This design was run with a modified .lib file in place of the original IHP SG13G2 PDK's. Gate delays, capacitances and power were changed (see the excerpt below), so these are not the results of the original IHP SG13G2. The PDK's .lef, .gds and wire RC files are unchanged.

==> src/rtl/reload_seq_pkg.sv <==
// Shared definitions for the reload sequencer and its companion 4-bit counter:
// FSM encodings and default count/queue geometry.
package reload_seq_pkg;

   localparam int RS_WIDTH = 4;
   localparam int RS_DEPTH = 4;

   typedef enum logic [1:0] {
      S_IDLE     = 2'd0,
      S_ARMED    = 2'd1,
      S_COOLDOWN = 2'd2
   } rs_state_t;

   // Level counter must hold 0..depth inclusive.
   function automatic int lvl_width(input int depth);
      return $clog2(depth) + 1;
   endfunction

endpackage

==> src/rtl/reload_fifo.sv <==
// Small synchronous FIFO of reload values; the head entry is always presented
// so the sequencer can drive it onto the load-value bus without a read cycle.
module reload_fifo
   import reload_seq_pkg::*;
#(
   parameter int WIDTH = RS_WIDTH,
   parameter int DEPTH = RS_DEPTH,
   parameter int LVL_W = 3
) (
   input  logic             clk,
   input  logic             reset,
   input  logic             i_push,
   input  logic [WIDTH-1:0] i_data,
   input  logic             i_pop,
   output logic [WIDTH-1:0] o_head,
   output logic             o_full,
   output logic             o_empty,
   output logic [LVL_W-1:0] o_level
);

   localparam int PTR_W = $clog2(DEPTH);

   logic [WIDTH-1:0] r_mem [DEPTH];
   logic [PTR_W-1:0] r_wr_ptr;
   logic [PTR_W-1:0] r_rd_ptr;
   logic [LVL_W-1:0] r_level;
   logic             w_push;
   logic             w_pop;

   assign o_full  = (r_level == LVL_W'(DEPTH));
   assign o_empty = (r_level == '0);
   assign o_level = r_level;
   assign o_head  = r_mem[r_rd_ptr];

   // Requests are qualified here so the level can never over- or under-flow.
   assign w_push = i_push && !o_full;
   assign w_pop  = i_pop && !o_empty;

   always_ff @(posedge clk) begin
      if (w_push) begin
         r_mem[r_wr_ptr] <= i_data;
      end
   end

   always_ff @(posedge clk or posedge reset) begin
      if (reset) begin
         r_wr_ptr <= '0;
         r_rd_ptr <= '0;
         r_level  <= '0;
      end else begin
         if (w_push) begin
            r_wr_ptr <= r_wr_ptr + 1'b1;
         end
         if (w_pop) begin
            r_rd_ptr <= r_rd_ptr + 1'b1;
         end
         case ({w_push, w_pop})
            2'b10:   r_level <= r_level + 1'b1;
            2'b01:   r_level <= r_level - 1'b1;
            default: r_level <= r_level;
         endcase
      end
   end

endmodule

==> src/rtl/reload_sequencer.sv <==
// Feeds queued reload values to the counter: when the live count hits the
// terminal value, a one-cycle load strobe carries the next queued value.
module reload_sequencer
   import reload_seq_pkg::*;
#(
   parameter int WIDTH = RS_WIDTH,
   parameter int DEPTH = RS_DEPTH,
   parameter int LVL_W = 3
) (
   input  logic             clk,
   input  logic             reset,
   input  logic             push_valid_i,
   input  logic [WIDTH-1:0] push_data_i,
   output logic             push_ready_o,
   input  logic             enable_i,
   input  logic [WIDTH-1:0] term_val_i,
   input  logic [WIDTH-1:0] count_i,
   output logic             load_o,
   output logic [WIDTH-1:0] load_val_o,
   output logic             busy_o,
   output logic [LVL_W-1:0] fifo_level_o,
   output logic             underrun_o
);

   rs_state_t        r_state;
   rs_state_t        w_state_next;
   logic             r_underrun;
   logic [WIDTH-1:0] w_head;
   logic             w_full;
   logic             w_empty;
   logic             w_hit;
   logic             w_fire;

   reload_fifo #(
      .WIDTH (WIDTH),
      .DEPTH (DEPTH),
      .LVL_W (LVL_W)
   ) u_fifo (
      .clk     (clk),
      .reset   (reset),
      .i_push  (push_valid_i),
      .i_data  (push_data_i),
      .i_pop   (w_fire),
      .o_head  (w_head),
      .o_full  (w_full),
      .o_empty (w_empty),
      .o_level (fifo_level_o)
   );

   assign w_hit        = enable_i && (count_i == term_val_i);
   assign w_fire       = (r_state == S_ARMED) && w_hit;
   assign push_ready_o = !w_full;
   assign load_o       = w_fire;
   assign load_val_o   = (r_state == S_ARMED) ? w_head : '0;
   assign busy_o       = (r_state == S_ARMED) || (r_state == S_COOLDOWN);
   assign underrun_o   = r_underrun;

   always_comb begin
      w_state_next = r_state;
      case (r_state)
         S_IDLE: begin
            if (enable_i && !w_empty) begin
               w_state_next = S_ARMED;
            end
         end
         S_ARMED: begin
            if (!enable_i) begin
               w_state_next = S_IDLE;
            end else if (w_fire) begin
               w_state_next = S_COOLDOWN;
            end
         end
         // One masked cycle so a reload equal to the terminal value cannot refire.
         S_COOLDOWN: begin
            if (enable_i && !w_empty) begin
               w_state_next = S_ARMED;
            end else begin
               w_state_next = S_IDLE;
            end
         end
         default: w_state_next = S_IDLE;
      endcase
   end

   always_ff @(posedge clk or posedge reset) begin
      if (reset) begin
         r_state    <= S_IDLE;
         r_underrun <= 1'b0;
      end else begin
         r_state <= w_state_next;
         if (w_hit && w_empty && (r_state != S_COOLDOWN)) begin
            r_underrun <= 1'b1;
         end
      end
   end

endmodule

==> config.mk <==
export PLATFORM = ihp-sg13g2
export DESIGN_NAME = reload_sequencer
export DESIGN_NICKNAME = d
export VERILOG_FILES = /design/src/rtl/reload_seq_pkg.sv /design/src/rtl/reload_fifo.sv /design/src/rtl/reload_sequencer.sv
export SDC_FILE = /design/constraint.sdc
export NUM_CORES = 1
export LEC_CHECK = 0
export BUFFER_PORTS_ARGS = -buffer_cell sg13g2_buf_1
export CORE_MARGIN = 22
export CORE_UTILIZATION = 28
export DETAILED_ROUTE_END_ITERATION = 10
export GPL_ROUTABILITY_DRIVEN = 0
export LIB_FILES = /design/modified/sg13g2_stdcell_typ_1p20V_25C.lib
export SETUP_SLACK_MARGIN = 0.2
export SYNTH_ARGS = -nofsm -noshare
export SYNTH_HDL_FRONTEND = slang
export SYNTH_SLANG_ARGS = --single-unit
==> constraint.sdc <==
create_clock -name clk -period 0.8 [get_ports clk]
set_clock_uncertainty 0.2 [all_clocks]
set_input_delay 0.16 -clock clk [delete_from_list [all_inputs] [get_ports clk]]
set_output_delay 0.16 -clock clk [all_outputs]
set_load 0.005 [all_outputs]
==> ihp-sg13g2_excerpts/config.mk <==
# Some lines of ihp-sg13g2/config.mk
# The design's config.mk overrides what is set with ?=.
export DONT_USE_CELLS += \
sg13g2_lgcp_1 \
sg13g2_sighold \
sg13g2_slgcp_1 \
sg13g2_dfrbp_2
export IO_PLACER_V ?= Metal2
export IO_PLACER_H ?= Metal3
export CORE_MARGIN ?= 17.5
export PLACE_DENSITY ?= 0.65
export MIN_ROUTING_LAYER    ?= Metal2
export MAX_ROUTING_LAYER    ?= Metal5
==> ihp-sg13g2_excerpts/tech.lef <==
# Some lines of ihp-sg13g2/lef/sg13g2_tech.lef
LAYER Metal2
  TYPE ROUTING ;
  DIRECTION VERTICAL ;
  PITCH 0.48 ;
  WIDTH 0.20 ;
END Metal2
LAYER Metal3
  TYPE ROUTING ;
  DIRECTION HORIZONTAL ;
  PITCH 0.42 ;
  WIDTH 0.20 ;
END Metal3
LAYER Metal4
  TYPE ROUTING ;
  DIRECTION VERTICAL ;
  PITCH 0.48 ;
  WIDTH 0.20 ;
END Metal4
LAYER Metal5
  TYPE ROUTING ;
  DIRECTION HORIZONTAL ;
  PITCH 0.42 ;
  WIDTH 0.20 ;
END Metal5
# Some lines of ihp-sg13g2/lef/sg13g2_stdcell.lef
SITE CoreSite
  CLASS CORE ;
  SIZE 0.48 BY 3.78 ;
END CoreSite
==> ihp-sg13g2_excerpts/setRC.tcl <==
# Some lines of ihp-sg13g2/setRC.tcl
# kohm/um and pF/um, for estimates until the routed wires are extracted.
set_layer_rc -layer Metal2 -resistance 2.53519E-03 -capacitance 1.69121E-04
set_layer_rc -layer Metal3 -resistance 1.54329E-03 -capacitance 1.82832E-04
set_layer_rc -layer Metal4 -resistance 6.31424E-04 -capacitance 1.66454E-04
set_layer_rc -layer Metal5 -resistance 6.84051E-04 -capacitance 8.57431E-05
set_wire_rc -signal -resistance 2.07259E-03 -capacitance 1.73072E-04
set_wire_rc -clock -resistance 2.48603E-03 -capacitance 1.44812E-04
==> ihp-sg13g2_excerpts/modified/cells.lib <==
/* Modified .lib (not the original IHP SG13G2 values) */
/* Excerpt of the modified library that the flow read. It holds, for a selection of cell families,
   the type with the most instances after synthesis of run 1. Some cells of the worst setup path
   after synthesis of run 1 are included. Delay tables are given for some arcs of that path, cut to
   the rows and columns near its slews and loads. Of an arc's conditions, only those that set its
   delay on the path are kept. The other tables are samples, cut to their first index points. Other
   cells, attributes and tables are omitted. */
/* /design/modified/sg13g2_stdcell_typ_1p20V_25C.lib (modified) */
library (sg13g2_stdcell_typ_1p20V_25C) {
  delay_model : table_lookup;
  capacitive_load_unit (1,pf);
  leakage_power_unit : "1pW";
  time_unit : "1ns";
  voltage_unit : "1V";
  input_threshold_pct_fall : 50;
  input_threshold_pct_rise : 50;
  nom_voltage : 1.2;
  output_threshold_pct_fall : 50;
  output_threshold_pct_rise : 50;
  slew_lower_threshold_pct_fall : 20;
  slew_lower_threshold_pct_rise : 20;
  slew_upper_threshold_pct_fall : 80;
  slew_upper_threshold_pct_rise : 80;
  power_lut_template (POWER_7x7ds1) {
    variable_1 : input_transition_time;
    variable_2 : total_output_net_capacitance;
  }
  lu_table_template (TIMING_DELAY_7x7ds1) {
    variable_1 : input_net_transition;
    variable_2 : total_output_net_capacitance;
  }
  power_lut_template (passive_POWER_7x1ds1) {
    variable_1 : input_transition_time;
  }
  cell (sg13g2_a21oi_1) {
    area : 9.072;
    cell_leakage_power : 70.9757;
    pin (Y) {
      direction : "output";
      function : "!((A1*A2)+B1)";
      timing () {
        related_pin : "A1";
        timing_sense : negative_unate;
        timing_type : combinational;
        cell_rise (TIMING_DELAY_7x7ds1) {
          index_1 ("0.0186, 0.0966, 0.174");
          index_2 ("0.001, 0.0234");
          values ( \
            "0.0290843, 0.110796", \
            "0.0450416, 0.13092", \
            "0.0537767, 0.14784" \
          );
        }
      }
    }
    pin (A1) {
      direction : "input";
      capacitance : 0.0036167;
    }
    pin (A2) {
      direction : "input";
      capacitance : 0.00365939;
    }
    pin (B1) {
      direction : "input";
      capacitance : 0.00345395;
    }
  }
  cell (sg13g2_and2_1) {
    area : 9.072;
    cell_leakage_power : 68.805;
    pin (X) {
      direction : "output";
      function : "(A*B)";
      timing () {
        related_pin : "A";
        timing_sense : positive_unate;
        timing_type : combinational;
        cell_rise (TIMING_DELAY_7x7ds1) {
          index_1 ("0.0186, 0.0966, 0.174");
          index_2 ("0.001, 0.0234, 0.039");
          values ( \
            "0.0676235, 0.137784, 0.182361", \
            "0.100457, 0.17161, 0.216109", \
            "0.122003, 0.193999, 0.238729" \
          );
        }
      }
    }
    pin (A) {
      direction : "input";
      capacitance : 0.00302565;
    }
    pin (B) {
      direction : "input";
      capacitance : 0.00301798;
    }
  }
  cell (sg13g2_buf_4) {
    area : 14.5152;
    pin (X) {
      direction : "output";
      function : "A";
      timing () {
        related_pin : "A";
        timing_sense : positive_unate;
        timing_type : combinational;
        cell_fall (TIMING_DELAY_7x7ds1) {
          index_1 ("0.0186, 0.0966");
          index_2 ("0.001, 0.0936, 0.156");
          values ( \
            "0.0412134, 0.0835864, 0.106959", \
            "0.0658978, 0.108936, 0.132413" \
          );
        }
      }
    }
    pin (A) {
      direction : "input";
      capacitance : 0.00385024;
    }
  }
  cell (sg13g2_buf_8) {
    area : 23.5872;
    cell_leakage_power : 318.637;
    pin (X) {
      direction : "output";
      function : "A";
    }
    pin (A) {
      direction : "input";
      capacitance : 0.00890841;
    }
  }
  cell (sg13g2_dfrbpq_1) {
    area : 48.9888;
    cell_leakage_power : 275.679;
    pin (Q) {
      direction : "output";
      function : "IQ";
      timing () {
        related_pin : "CLK";
        timing_sense : non_unate;
        timing_type : rising_edge;
        cell_rise (TIMING_DELAY_7x7ds1) {
          index_1 ("0.0186, 0.0966, 0.174");
          index_2 ("0.001, 0.0234, 0.039");
          values ( \
            "0.10004, 0.141796, 0.169518", \
            "0.124085, 0.166209, 0.194006", \
            "0.140513, 0.18256, 0.210349" \
          );
        }
      }
    }
    pin (CLK) {
      direction : "input";
      capacitance : 0.00340671;
      internal_power () {
        rise_power (passive_POWER_7x1ds1) {
          index_1 ("0.0186, 0.0966, 0.174");
          values ( \
            "0.00938978, 0.00906142, 0.00908386" \
          );
        }
      }
    }
    pin (D) {
      direction : "input";
      capacitance : 0.00174613;
    }
    pin (RESET_B) {
      direction : "input";
      capacitance : 0.00625659;
    }
    ff (IQ,IQN) {
      clear : "RESET_B'";
      clocked_on : "CLK";
      next_state : "D";
    }
  }
  cell (sg13g2_inv_1) {
    area : 5.4432;
    cell_leakage_power : 29.6115;
    pin (Y) {
      direction : "output";
      function : "!(A)";
      timing () {
        related_pin : "A";
        timing_sense : negative_unate;
        timing_type : combinational;
        cell_rise (TIMING_DELAY_7x7ds1) {
          index_1 ("0.0186, 0.0966, 0.174");
          index_2 ("0.001, 0.0234");
          values ( \
            "0.0199478, 0.08235", \
            "0.0386384, 0.123558", \
            "0.0479755, 0.156199" \
          );
        }
      }
    }
    pin (A) {
      direction : "input";
      capacitance : 0.00324022;
    }
  }
  cell (sg13g2_mux2_1) {
    area : 18.144;
    cell_leakage_power : 135.486;
    pin (X) {
      direction : "output";
      function : "(!S*A0)+(S*A1)";
      timing () {
        related_pin : "A0";
        timing_sense : positive_unate;
        timing_type : combinational;
        cell_rise (TIMING_DELAY_7x7ds1) {
          index_1 ("0.0186, 0.0966");
          index_2 ("0.001, 0.0234");
          values ( \
            "0.0466575, 0.0883638", \
            "0.0676308, 0.109534" \
          );
        }
      }
      internal_power () {
        related_pin : "S";
        rise_power (POWER_7x7ds1) {
          index_1 ("0.0186, 0.0966, 0.174");
          index_2 ("0.001, 0.0234");
          values ( \
            "0.0106198, 0.0110651", \
            "0.010513, 0.0109357", \
            "0.0104764, 0.0108163" \
          );
        }
      }
    }
    pin (A0) {
      direction : "input";
      capacitance : 0.00255811;
    }
    pin (A1) {
      direction : "input";
      capacitance : 0.00265384;
    }
    pin (S) {
      direction : "input";
      capacitance : 0.00464629;
    }
  }
  cell (sg13g2_nand3_1) {
    area : 9.072;
    cell_leakage_power : 36.6176;
    pin (Y) {
      direction : "output";
      function : "!(A*B*C)";
    }
    pin (A) {
      direction : "input";
      capacitance : 0.00334053;
    }
    pin (B) {
      direction : "input";
      capacitance : 0.00349101;
    }
    pin (C) {
      direction : "input";
      capacitance : 0.00345584;
    }
  }
  cell (sg13g2_nand4_1) {
    area : 10.8864;
    pin (Y) {
      direction : "output";
      function : "!(A*B*C*D)";
      timing () {
        related_pin : "D";
        timing_sense : negative_unate;
        timing_type : combinational;
        cell_fall (TIMING_DELAY_7x7ds1) {
          index_1 ("0.0186, 0.0966, 0.174");
          index_2 ("0.001, 0.0234");
          values ( \
            "0.0754902, 0.23741", \
            "0.0990025, 0.263886", \
            "0.115115, 0.285227" \
          );
        }
      }
    }
    pin (A) {
      direction : "input";
      capacitance : 0.00333039;
    }
    pin (B) {
      direction : "input";
      capacitance : 0.00349199;
    }
    pin (C) {
      direction : "input";
      capacitance : 0.00351372;
    }
    pin (D) {
      direction : "input";
      capacitance : 0.00347923;
    }
  }
  cell (sg13g2_nor2_1) {
    area : 7.2576;
    cell_leakage_power : 41.4618;
    pin (Y) {
      direction : "output";
      function : "!(A+B)";
    }
    pin (A) {
      direction : "input";
      capacitance : 0.00264539;
    }
    pin (B) {
      direction : "input";
      capacitance : 0.00253958;
    }
  }
  cell (sg13g2_nor4_2) {
    area : 21.7728;
    pin (Y) {
      direction : "output";
      function : "!(A+B+C+D)";
      timing () {
        related_pin : "B";
        timing_sense : negative_unate;
        timing_type : combinational;
        cell_rise (TIMING_DELAY_7x7ds1) {
          index_1 ("0.0186, 0.0966");
          index_2 ("0.001, 0.0468");
          values ( \
            "0.0680973, 0.243974", \
            "0.0843341, 0.261061" \
          );
        }
      }
    }
    pin (A) {
      direction : "input";
      capacitance : 0.00501023;
    }
    pin (B) {
      direction : "input";
      capacitance : 0.00497393;
    }
    pin (C) {
      direction : "input";
      capacitance : 0.00493469;
    }
    pin (D) {
      direction : "input";
      capacitance : 0.00481455;
    }
  }
  cell (sg13g2_o21ai_1) {
    area : 9.072;
    cell_leakage_power : 74.7176;
    pin (Y) {
      direction : "output";
      function : "!((A1+A2)*B1)";
      timing () {
        related_pin : "A1";
        timing_sense : negative_unate;
        timing_type : combinational;
        cell_rise (TIMING_DELAY_7x7ds1) {
          index_1 ("0.0186, 0.0966, 0.174");
          index_2 ("0.001, 0.0234, 0.039");
          values ( \
            "0.0501311, 0.16772, 0.248238", \
            "0.0715112, 0.192024, 0.272754", \
            "0.085413, 0.212824, 0.293849" \
          );
        }
      }
    }
    pin (A1) {
      direction : "input";
      capacitance : 0.00397843;
    }
    pin (A2) {
      direction : "input";
      capacitance : 0.00394191;
    }
    pin (B1) {
      direction : "input";
      capacitance : 0.00378736;
    }
  }
  cell (sg13g2_tiehi) {
    area : 7.2576;
    cell_leakage_power : 28.4524;
    pin (L_HI) {
      direction : "output";
      function : "1";
    }
  }
  cell (sg13g2_xnor2_1) {
    area : 14.5152;
    cell_leakage_power : 132.442;
    pin (Y) {
      direction : "output";
      function : "!(A^B)";
      timing () {
        related_pin : "A";
        timing_sense : positive_unate;
        timing_type : combinational;
        when : "B";
        cell_rise (TIMING_DELAY_7x7ds1) {
          index_1 ("0.0186, 0.0966, 0.174");
          index_2 ("0.001, 0.0234");
          values ( \
            "0.0714663, 0.138085", \
            "0.101832, 0.169416", \
            "0.122603, 0.191275" \
          );
        }
      }
      internal_power () {
        related_pin : "B";
        rise_power (POWER_7x7ds1) {
          index_1 ("0.0186, 0.0966, 0.174");
          index_2 ("0.001, 0.0234");
          values ( \
            "0.0106592, 0.0106149", \
            "0.0102074, 0.0104187", \
            "0.0102149, 0.0104373" \
          );
        }
      }
    }
    pin (A) {
      direction : "input";
      capacitance : 0.00719589;
    }
    pin (B) {
      direction : "input";
      capacitance : 0.00651304;
    }
  }
  cell (sg13g2_xor2_1) {
    area : 14.5152;
    pin (X) {
      direction : "output";
      function : "(A^B)";
      timing () {
        related_pin : "B";
        timing_sense : positive_unate;
        timing_type : combinational;
        when : "!A";
        cell_rise (TIMING_DELAY_7x7ds1) {
          index_1 ("0.0186, 0.0966");
          index_2 ("0.001, 0.0234, 0.039");
          values ( \
            "0.0733616, 0.19928, 0.286373", \
            "0.104052, 0.232099, 0.31993" \
          );
        }
      }
    }
    pin (A) {
      direction : "input";
      capacitance : 0.00735395;
    }
    pin (B) {
      direction : "input";
      capacitance : 0.00657358;
    }
  }
}
(results with the modified .lib)
**Cells and area after synthesis of run 1, for the excerpt's cell types**

Instances and area:

| cell type | count | area of all instances (um^2) |
|---|---|---|
| dfrbpq_1 | 26 | 1,273.7 |
| mux2_1 | 16 | 290.3 |
| xnor2_1 | 8 | 116.1 |
| inv_1 | 6 | 32.7 |
| and2_1 | 5 | 45.4 |
| nor2_1 | 5 | 36.3 |
| a21oi_1 | 4 | 36.3 |
| nand3_1 | 4 | 36.3 |
| o21ai_1 | 4 | 36.3 |
| buf_8 | 3 | 70.8 |
| buf_4 | 2 | 29.0 |
| nand4_1 | 2 | 21.8 |
| nor4_2 | 1 | 21.8 |
| xor2_1 | 1 | 14.5 |
| tiehi | 1 | 7.3 |
| other types (14) | 25 | 388.3 |
| total | 113 | 2,456.7 |

**Slew, load and delay along the worst setup path after synthesis of run 1**

Ideal clock, no wire load.

- Kind: input to register
- Arrival at the input port: 0.1600 ns

Arcs:

| cell type | pins | edge in and out | input transition (ns) | fanout | output load (pF) | arc delay (ns) | arrival at the output (ns) |
|---|---|---|---|---|---|---|---|
| xnor2_1 | A -> Y | rise -> rise | 0.0000 | 2 | 0.0067 | 0.0810 | 0.2410 |
| nand4_1 | D -> Y | rise -> fall | 0.0816 | 1 | 0.0037 | 0.1142 | 0.3552 |
| buf_4 | A -> X | fall -> fall | 0.0790 | 9 | 0.0320 | 0.0747 | 0.4299 |
| nor4_2 | B -> Y | fall -> rise | 0.0268 | 1 | 0.0067 | 0.0916 | 0.5215 |
| xor2_1 | B -> X | rise -> rise | 0.0782 | 1 | 0.0017 | 0.1010 | 0.6225 |

- Data arrival time: 0.6225 ns
- Required time: 0.5206 ns
- Setup slack: -0.1018 ns

(results with the modified .lib)
==> run_results.csv, run 1 <==
group,metric,value,unit
setup_path,path_common_cell,"buf_2",
power,seq_power_share,0.491,
sta,worst_pin_slew,0.118,ns
yosys,yosys.area_share.simple,0.140,
yosys,synth_top_cell_by_area,"dfrbpq_1",
sta,fmax,1.07,GHz
yosys,synth_xor_area_frac,0.0532,
setup_path,crit_family,"buffers and inverters",
power,p_comb_frac,0.391,
setup_path,worst_ep_arrival_time,0.58,ns
setup_path,reg2regPathDepth,6,
floorplan,fp.dieArea,19000,um^2
sta,drv_fanout,0,
outcome,status,"finished with violations",
setup_path,cp-start-kind,"input pin",
layout,num-nets-final,220,
layout,n_antenna_cell,0,
routing,routed_wl,4.70,mm
global_routing,grt_pass1_wl,7.26,mm
yosys,syn_area,2460,um^2
sta,setup_ws,-0.137,ns
cts,cts_max_level,2,
yosys,ys_seq_elements,26,
sta,final-max-slew-violation-count,0,
routing,drtAntennaViolNets,0,
routing,viasPerCell,5.14,
power,power.switching,1290,uW
setup_path,path_cells,"buf_8 -> xnor2_1 -> nand4_1 -> buf_2 -> nor2_2 -> buf_2",
cts,cts_inserted_buffers,5,
sta,final_hold_viol_count,19,
min_path,hold_path_depth,2,
power,peakVddDrop,11.3,mV
yosys,synth_comb_area_leader,"multiplexers",
setup_path,r2r_start,"r_state[0]",
cts,clock_sinks,26,
yosys,ys.flop_type,"dfrbpq_1",
min_path,min_to,"u_fifo.r_mem[0][1]",
setup_path,cp.required,0.44,ns
setup_path,endpoint_kind,"output pin",
floorplan,placementRows,24,
yosys,seq_area_frac_synth,0.518,
sta,setup_viol,13,
setup_path,rrSetupSlack,-0.11,ns
power,internal-power,3740,uW
job,drv_cap,0,
cts,clk_pin_slew,0.04,ns
power,power_density,1430,nW/um^2
outcome,failed_checks,"negative hold slack, negative setup slack",
routing,routedWlPerCell,22.9,um
global_routing,grt.total_usage,0.0344,
routing,first_pass_iters,4,
power,leakage,0.164,uW
yosys,synth_compound_area_frac,0.0517,
setup_path,slowest_stage,"nand4_1",
yosys,synth_top_area_share,0.518,
floorplan,die_y,138,um
power,switching_share,0.256,
floorplan,start_util,0.291,
power,report.power.total,5020,uW
placed_design,dp_slack,-0.194,ns
yosys,yosys_warnings,1,
yosys,synth.area.top_cells,"dfrbpq_1 (52%), mux2_1 (12%), mux4_1 (6.2%)",
yosys,syn_avg_cell_area,21.7,um^2
sta,min_period,0.937,ns
global_routing,overflow,0,
cts,insertion_delay,0.13,ns
placed_design,hpwlAfterDp,3.48,mm
floorplan,pin_count,27,
floorplan,core_area,8450,um^2
cts,root_buffer,"buf_4",
yosys,synthCells,113,
layout,area_growth,43.3,%
routing,drc_errors,0,
setup_path,path_class,"in -> out",
placed_design,numPortBuffers,26,
floorplan,die_x,138,um
sta,post-route-period-util,1.17,
routing,vias,1053,
cts,tritoncts,"done",
routing,drt_iter0_drc,26,
power,clock_power_share,0.118,
yosys,synthMuxAreaShare,0.180,
global_routing,antenna_found_initial,0,
floorplan,nWellTaps,0,
setup_path,path_max_fanout,2,
setup_path,r2r_end,"u_fifo.o_level[1]",
cts,cts_buffer_depth,2,
yosys,synth.distinct_cells,29,
min_path,hp-class,"in -> reg",
global_routing,grt_max_degree,9,
sta,rsz0062_at_grt,"true",
setup_path,critPathBufInv,3,
sta,finalHoldWorstSlack,-0.0285,ns
layout,layout-drive-gt1-share,0.327,
setup_path,max_stage_delay,0.12,ns
min_path,worstHoldStart,"push_data_i[1]",
global_routing,grt_pass1_vias,1136,
sta,slew_headroom,0.953,
## logic make-up after synthesis
| logic type | Yosys count |
|---|---|
| buffers and inverters | 11 |
| multiplexers | 20 |
| XOR/XNOR | 9 |
| AND/OR/NAND/NOR | 34 |
| AO/OA/AOI/OAI | 12 |
| other | 1 |
| flip-flops | 26 |
## per-stage QoR
| step | cell area [um^2] | instances | utilization | hold slack (ns) | setup TNS [ns] |
|---|---|---|---|---|---|
| finish | 3520 | 205 | 0.417 | -0.0285 | -1.17 |
| global route | 3520 | 205 | 0.417 | -0.0334 | -1.82 |
| CTS | 3370 | 199 | 0.399 | -0.0341 | -1.28 |
| detailed placement | 2940 | 176 | 0.348 | -0.0101 | -2.13 |
| global placement | 2940 | 176 | 0.348 | -0.0119 | -1.78 |
| floorplan | 2590 | 128 | - | -0.0175 | -0.435 |
## power groups by stage
stage | Clock [uW] | Combinational (uW) | Sequential, uW
after floorplan | 0 | 1280 | 2380
after global placement | 0 | 1570 | 2460
after detailed placement | 0 | 1600 | 2470
after CTS | 616 | 1910 | 2460
after global routing | 654 | 2120 | 2520
final | 591 | 1970 | 2470
## worst register-to-register path: stages (launching register included)
cell and delay [ns]:
dfrbpq_1 0.12, nor2b_2 0.08, buf_2 0.06, buf_1 0.06, and4_1 0.17, a21oi_1 0.04, a221oi_1 0.10
## layout make-up
cell class	instances	area, um^2
inverters	6	39.9
flip-flops and latches	26	1280
repair buffers	74	878
fillers	521	4930
multi-input cells	75	1100
clock buffers	8	109
tie cells	16	116
## cell usage in the layout (no fill, tap or decap)
cell,instances
buf_8,12
buf_1,35
nand3_1,4
a221oi_1,1
and2_1,5
nor4_2,2
nor3_1,1
a21oi_1,3
buf_4,11
xnor2_1,8
and3_1,1
and4_1,2
tiehi,16
inv_4,1
nand4_1,2
nor3_2,3
nand2_2,3
nor2_2,3
dfrbpq_2,4
mux2_1,16
nand3b_1,1
inv_2,1
a21oi_2,2
buf_2,22
nor2b_1,1
nor4_1,1
nand2b_1,2
buf_16,2
a21o_1,2
dfrbpq_1,22
nor2b_2,1
mux4_1,4
nor2_1,2
inv_1,4
xor2_1,1
o21ai_1,4
## what timing repair did
| action | in CTS | in global routing |
|---|---|---|
| pin swaps | 14 | 10 |
| endpoints found under the hold margin | 19 | 18 |
| setup endpoints to repair | 37 | 37 |
| resized for setup | 38 | 15 |
| setup buffers | 15 | 6 |
## how the worst max path moves through the flow
stage          cells after the start  slack [ns]            endpoint           from
2_1_floorplan                      5       -0.08  u_fifo.r_rd_ptr[1]     count_i[2]
3_3_place_gp                       6       -0.16  u_fifo.r_rd_ptr[0]     count_i[2]
3_5_place_dp                       6       -0.19  u_fifo.r_rd_ptr[1]     count_i[3]
4_1_cts                            6       -0.14              load_o     count_i[0]
5_1_grt                            6       -0.20              load_o     count_i[3]
6_report                           6       -0.14              load_o  term_val_i[2]
## state kept, by name (all words and copies together), names as in the netlist
register,count
r_state,2
u_fifo.o_level,3
u_fifo.r_mem,16
u_fifo.r_rd_ptr,2
u_fifo.r_wr_ptr,2
underrun_o,1
## routing by layer
layer	wire, um	track usage
Metal5	0	0
Metal3	2220	0.0618
Metal2	2470	0.0772
Metal4	12	0
## synth_stat cells (all sizes together), types with 3 or more instances
cell type and number:
dfrbpq 26, mux2 16, xnor2 8, inv 6, a21oi 5, and2 5, buf 5, nor2 5
mux4 4, nand3 4, nor3 4, o21ai 4, nand2 3, nor4 3
No activity file was read; power rests on OpenSTA's default activity.
==> run 2, diff against run 1 <==
Settings changed: CORE_UTILIZATION 28 to 50, HOLD_SLACK_MARGIN set to 0.1, PLACE_DENSITY set to 0.77.
(results with the modified .lib)
==> run 2 against run 1 <==
  * The flow still finishes with violations (negative hold slack, negative setup slack)
  * Count of clock-buffer cells in the layout unchanged
  * Utilization rose by 37 points
  * Power is 7.6% higher
  * Non-clock buffer count is 14 higher
  * Sequential power grew 2%
  * Global-route usage rose by 2.3 points
  * Sequential share of layout area fell by 1.9 points
  * Final cell count increased by 6.8%
  * Critical endpoint is now u_fifo.o_level[1]
==> run_results.csv, run 2 (synthesized netlist as in run 1, its figures left out) <==
group,metric,value,unit
outcome,status,"finished with violations",
outcome,failed_checks,"negative hold slack, negative setup slack",
setup_path,rrSetupSlack,-0.12,ns
layout,layout_commonest_cell,"buf_1",
sta,finalHoldWorstSlack,-0.0214,ns
cts,clock_sinks,26,
floorplan,pin_count,27,
cts,clk_pin_slew,0.04,ns
global_routing,grt.total_usage,0.0573,
setup_path,r2r_end,"u_fifo.o_level[1]",
floorplan,placementRows,18,
floorplan,start_util,0.519,
routing,drt_iter0_drc,88,
routing,first_pass_iters,4,
power,leakage,0.0504,uW
global_routing,antenna_found_initial,0,
routing,viasPerCell,5.74,
cts,root_buffer,"buf_4",
floorplan,fp.dieArea,13000,um^2
job,drv_cap,0,
setup_path,critPathLaunch,"term_val_i[2]",
power,peakVddDrop,12.6,mV
setup_path,cp.required,0.64,ns
routing,routed_wl,6.13,mm
placed_design,numPortBuffers,26,
sta,final-max-slew-violation-count,0,
sta,fmax,1.05,GHz
setup_path,endpoint,"u_fifo.o_level[1]",
setup_path,path_class,"in -> reg",
setup_path,endpoint_kind,"flip-flop",
sta,final_hold_viol_count,16,
sta,drv_fanout,0,
floorplan,core_area,4740,um^2
setup_path,path_max_fanout,2,
cts,cts_inserted_buffers,5,
routing,drc_errors,0,
sta,slew_headroom,0.950,
cts,cts_buffer_depth,2,
layout,layout-drive-gt1-share,0.374,
sta,setup_tns,-1.46,ns
setup_path,r2r_start,"r_state[0]",
setup_path,reg2regPathDepth,10,
cts,cts_max_level,2,
sta,post-route-period-util,1.20,
global_routing,grt_max_degree,9,
min_path,hp-class,"in -> reg",
layout,n_antenna_cell,0,
sta,setup_ws,-0.156,ns
layout,largest_reg_flops,16,
placed_design,hpwlAfterDp,3.40,mm
routing,vias,1258,
layout,num-nets-final,234,
setup_path,cp-start-kind,"input pin",
routing,routedWlPerCell,28.0,um
routing,drtAntennaViolNets,0,
layout,area_growth,51.0,%
sta,rsz0062_at_grt,"true",
sta,min_period,0.956,ns
sta,worst_pin_slew,0.125,ns
cts,tritoncts,"done",
layout,most-common-layout-cells,"buf_1 (40), buf_2 (28), dfrbpq_1 (22), mux2_1 (16), tiehi (16)",
layout,top_register,"u_fifo.r_mem",
setup_path,worst_ep_arrival_time,0.80,ns
power,power_density,1460,nW/um^2
floorplan,nWellTaps,0,
floorplan,die_x,114,um
global_routing,grt_pass1_wl,8.01,mm
global_routing,grt_pass1_vias,1230,
cts,insertion_delay,0.13,ns
global_routing,overflow,0,
sta,setup_viol,22,
floorplan,die_y,114,um
[run 2: changes by cell type in the layout (fill, tap and decap cells not counted), sizes merged]
cell	delta
buf	+14
[run 2: worst min-delay path by stage]
stage                          to  cells after the start                from  slack [ns]
6_report       u_fifo.r_mem[0][1]                      2      push_data_i[1]       -0.02
5_1_grt        u_fifo.r_mem[0][1]                      2      push_data_i[1]       -0.03
4_1_cts        u_fifo.r_mem[1][3]                      2      push_data_i[3]       -0.03
3_5_place_dp           underrun_o                      2          underrun_o       -0.01
3_3_place_gp           underrun_o                      2          underrun_o       -0.01
2_1_floorplan  u_fifo.r_mem[0][0]                      1  u_fifo.r_mem[0][0]       -0.02
[run 2: cell type report]
cell class / instances / area, um^2
clock buffer: 8 / 109
fill: 173 / 1030
inverter: 6 / 41.7
multi-input combinational: 75 / 1120
sequential: 26 / 1280
tie: 16 / 116
timing repair buffer: 88 / 1040
[run 2: per-stage QoR]
stage	util	area (um^2)	total power [uW]	std cells	setup slack [ns]
6_report	0.784	3710	5400	219	-0.156
3_3_place_gp	0.621	2940	3990	178	-0.159
2_1_floorplan	-	2590	3660	128	-0.0776
4_1_cts	0.718	3400	5040	206	-0.109
5_1_grt	0.784	3710	5610	219	-0.209
3_5_place_dp	0.621	2940	4060	178	-0.167
[run 2: repair_timing]
action	CTS	global route
endpoints found under the hold margin	33	32
gates cloned	0	0
resized for setup	36	35
setup buffers	20	13
pin swaps	8	20
setup endpoints to repair	37	37
[run 2: critical path, cell delays in order]
cell	delay, ns
buf_2	0.04
xnor2_1	0.11
nand4_1	0.12
buf_2	0.07
nor2_2	0.04
buf_1	0.05
buf_1	0.04
buf_2	0.04
buf_2	0.04
buf_2	0.04
a221oi_1	0.05
[run 2: layer usage]
metal | track usage | wire [um] | vias to the layer above
Metal5 | 0 | 0 | -
Metal4 | 0 | 209 | 0
Metal3 | 0.0744 | 2110 | 44
Metal2 | 0.168 | 3810 | 589
Metal1 | - | - | 625
[run 2: report_power, final]
| group | switching (uW) | internal (uW) |
|---|---|---|
| registers | 324 | 2190 |
| logic | 873 | 1420 |
| clock network | 325 | 269 |
==> run 3, diff against run 2 <==
Settings changed: ABC_AREA set to 1.
(results with the modified .lib)
==> run 3 against run 2 <==
  * The flow still finishes with violations (negative hold slack, negative setup slack)
  * Sequential cell count unchanged
  * Critical path depth unchanged
  * Global-route usage decreased by 0.36 points
  * Die area increased by 2.1%
  * Synthesized cell count increased by 58%
  * Power decreased by 0.52%
  * Worst setup slack improved by 0.0034 ns
  * Clock power increased by 2%
  * Fmax increased by 0.36%
  * Non-clock buffer count decreased by 9
  * Cell area increased by 0.73%
==> run_results.csv, run 3 <==
group,metric,value,unit
layout,fin_cells,279,
layout,area_growth,47.0,%
placed_design,hpwlAfterDp,3.38,mm
cts,cts_inserted_buffers,5,
placed_design,dp_cells,249,
floorplan,core_area,4830,um^2
layout,final_area,3740,um^2
global_routing,antenna_found_initial,0,
power,power.switching,1900,uW
sta,min_period,0.953,ns
floorplan,fp.dieArea,13300,um^2
power,power_density,1440,nW/um^2
routing,drc_errors,0,
placed_design,dp_slack,-0.119,ns
job,drv_cap,0,
placed_design,post_dp_cell_area,3150,um^2
routing,drtAntennaViolNets,0,
global_routing,grt.total_usage,0.0537,
setup_path,path_class,"reg -> reg",
yosys,ys.flop_type,"dfrbpq_1",
yosys,synth.most_common_cell,"nor2_1",
layout,num-nets-final,294,
layout,layout_commonest_cell,"buf_1",
yosys,synth_common_cells,"nor2_1 (45), inv_1 (31), a21oi_1 (28)",
yosys,synth.distinct_cells,22,
floorplan,die_x,115,um
power,peakVddDrop,9.59,mV
floorplan,die_y,115,um
routing,drt_iter0_drc,65,
yosys,syn_area,2540,um^2
layout,largest_reg_flops,16,
sta,slew_headroom,0.939,
cts,cts_buffer_depth,2,
routing,vias,1437,
global_routing,grt_pass1_wl,8.15,mm
yosys,seq_area_frac_synth,0.501,
yosys,ys_seq_elements,26,
layout,layout-drive-gt1-share,0.398,
sta,fmax,1.05,GHz
sta,setup_ws,-0.153,ns
layout,most-common-layout-cells,"buf_1 (43), nor2_2 (35), inv_1 (24), a21oi_1 (24), buf_2 (24)",
setup_path,cp.required,0.65,ns
sta,worst_pin_slew,0.154,ns
yosys,syn_avg_cell_area,14.3,um^2
cts,insertion_delay,0.13,ns
outcome,status,"finished with violations",
power,p_comb_frac,0.423,
setup_path,cp-start-kind,"flip-flop",
routing,first_pass_iters,4,
global_routing,overflow,0,
power,internal-power,3480,uW
routing,routedWlPerCell,20.5,um
power,leakage,0.0492,uW
setup_path,worst_ep_arrival_time,0.80,ns
sta,final-max-slew-violation-count,0,
cts,clk_pin_slew,0.04,ns
sta,drv_fanout,0,
setup_path,endpoint_kind,"flip-flop",
cts,root_buffer,"buf_4",
layout,final_util,0.773,
layout,top_register,"u_fifo.r_mem",
sta,post-route-period-util,1.19,
floorplan,placementRows,18,
setup_path,rrSetupSlack,-0.15,ns
floorplan,pin_count,27,
yosys,synth_top_area_share,0.501,
cts,cts_max_level,2,
yosys,synth.area.top_cells,"dfrbpq_1 (50%), nor2_1 (13%), a21oi_1 (10%)",
cts,tritoncts,"done",
layout,seqCellArea,1280,um^2
yosys,yosys_warnings,1,
sta,rsz0062_at_grt,"true",
layout,multi_input_area,1180,um^2
floorplan,start_util,0.526,
floorplan,nWellTaps,0,
power,switching_share,0.353,
global_routing,grt_max_degree,9,
sta,setup_viol,15,
layout,n_antenna_cell,0,
power,seq_power_share,0.465,
setup_path,path_max_fanout,3,
cts,clock_sinks,26,
routing,routed_wl,5.71,mm
yosys,synth_top_cell_by_area,"dfrbpq_1",
outcome,failed_checks,"negative hold slack, negative setup slack",
power,clock_power_share,0.112,
yosys,synthCells,178,
placed_design,numPortBuffers,26,
routing,viasPerCell,5.15,
min_path,hp-class,"in -> async",
sta,final_hold_viol_count,15,
global_routing,grt_pass1_vias,1391,
sta,finalHoldWorstSlack,-0.0145,ns
layout,n_fill_cell,201,
run 3: cell types whose count changed in the layout (fill, tap and decap cells not counted), moves of 4 or more:
cell / before / now
xnor2_1: 8 / 2
o21ai_1: 4 / 8
mux2_1: 16 / 0
inv_1: 3 / 24
and2_1: 4 / 0
nor2_1: 2 / 21
buf_2: 28 / 24
mux4_1: 4 / 0
inv_2: 2 / 8
nor2_2: 3 / 35
a21oi_1: 2 / 24
buf_8: 15 / 11
run 3: logic make-up (layout without fill, tap and decap cells):
logic type / after synthesis / after routing / share of synthesized area
compound gates: 37 / 37 / 0.133
xor+xnor: 3 / 3 / 0.0171
buf+inv: 37 / 123 / 0.0878
simple gates: 73 / 73 / 0.251
mux: 1 / 1 / 0.00785
other cells: 1 / 16 / 0.00286
flops: 26 / 26 / 0.501
run 3: power groups by stage:
| stage | sequential, uW | combinational (uW) | clock (uW) |
|---|---|---|---|
| 6_report | 2500 | 2270 | 604 |
| 5_1_grt | 2530 | 2490 | 650 |
| 4_1_cts | 2470 | 2030 | 605 |
| 3_5_place_dp | 2430 | 1640 | 0 |
| 3_3_place_gp | 2440 | 1600 | 0 |
| 2_1_floorplan | 2420 | 1060 | 0 |
run 3: worst paths after layout:
check	from	endpoint	depth (start not counted)
worst max-delay path	r_state[0]	u_fifo.o_level[0]	11
worst min-delay path	reset	u_fifo.r_wr_ptr[0]	2
worst max register to register	r_state[0]	u_fifo.o_level[0]	11
worst min register to register	u_fifo.r_mem[2][0]	u_fifo.r_mem[2][0]	2
max in group asynchronous	reset	r_state[0]	3
min in group clk	u_fifo.r_mem[2][0]	u_fifo.r_mem[2][0]	2
run 3: cell type report:
cell class / instances / area share
Multi-Input combinational cell: 114 / 0.317
Inverter: 36 / 0.0641
Timing Repair Buffer: 79 / 0.217
Tie cell: 16 / 0.0311
Sequential cell: 26 / 0.342
Clock buffer: 8 / 0.0291
run 3: critical path, stage by stage (launching register included):
cell	delay [ns]
dfrbpq_2	0.13
inv_4	0.02
nor2_2	0.05
inv_4	0.03
nor2_2	0.05
inv_4	0.03
buf_1	0.06
nor4_2	0.13
nor2_2	0.06
inv_2	0.04
nor2_1	0.02
nor2_1	0.05
run 3: through the flow:
step / setup TNS, ns / total power, uW
after floorplan: -0.257 / 3480
after global placement: -1.01 / 4040
after detailed placement: -1.22 / 4070
after CTS: -1.10 / 5110
after global routing: -2.73 / 5670
final: -1.34 / 5380
run 3: timing repair:
| action | in CTS | in global routing |
|---|---|---|
| setup buffers | 18 | 4 |
| pin swaps | 13 | 9 |
| hold endpoints to repair | 32 | 29 |
| resized for setup | 46 | 26 |
| endpoints found under the setup margin | 37 | 37 |
run 3: per-layer routing:
layer | share of wire | up-vias | track usage | wire, um
Metal1 | - | 758 | - | -
Metal2 | 0.60 | 632 | 0.144 | 3410
Metal3 | 0.36 | 47 | 0.0784 | 2050
Metal4 | 0.043 | 0 | 0.00105 | 245
Metal5 | 0 | - | 0 | 0
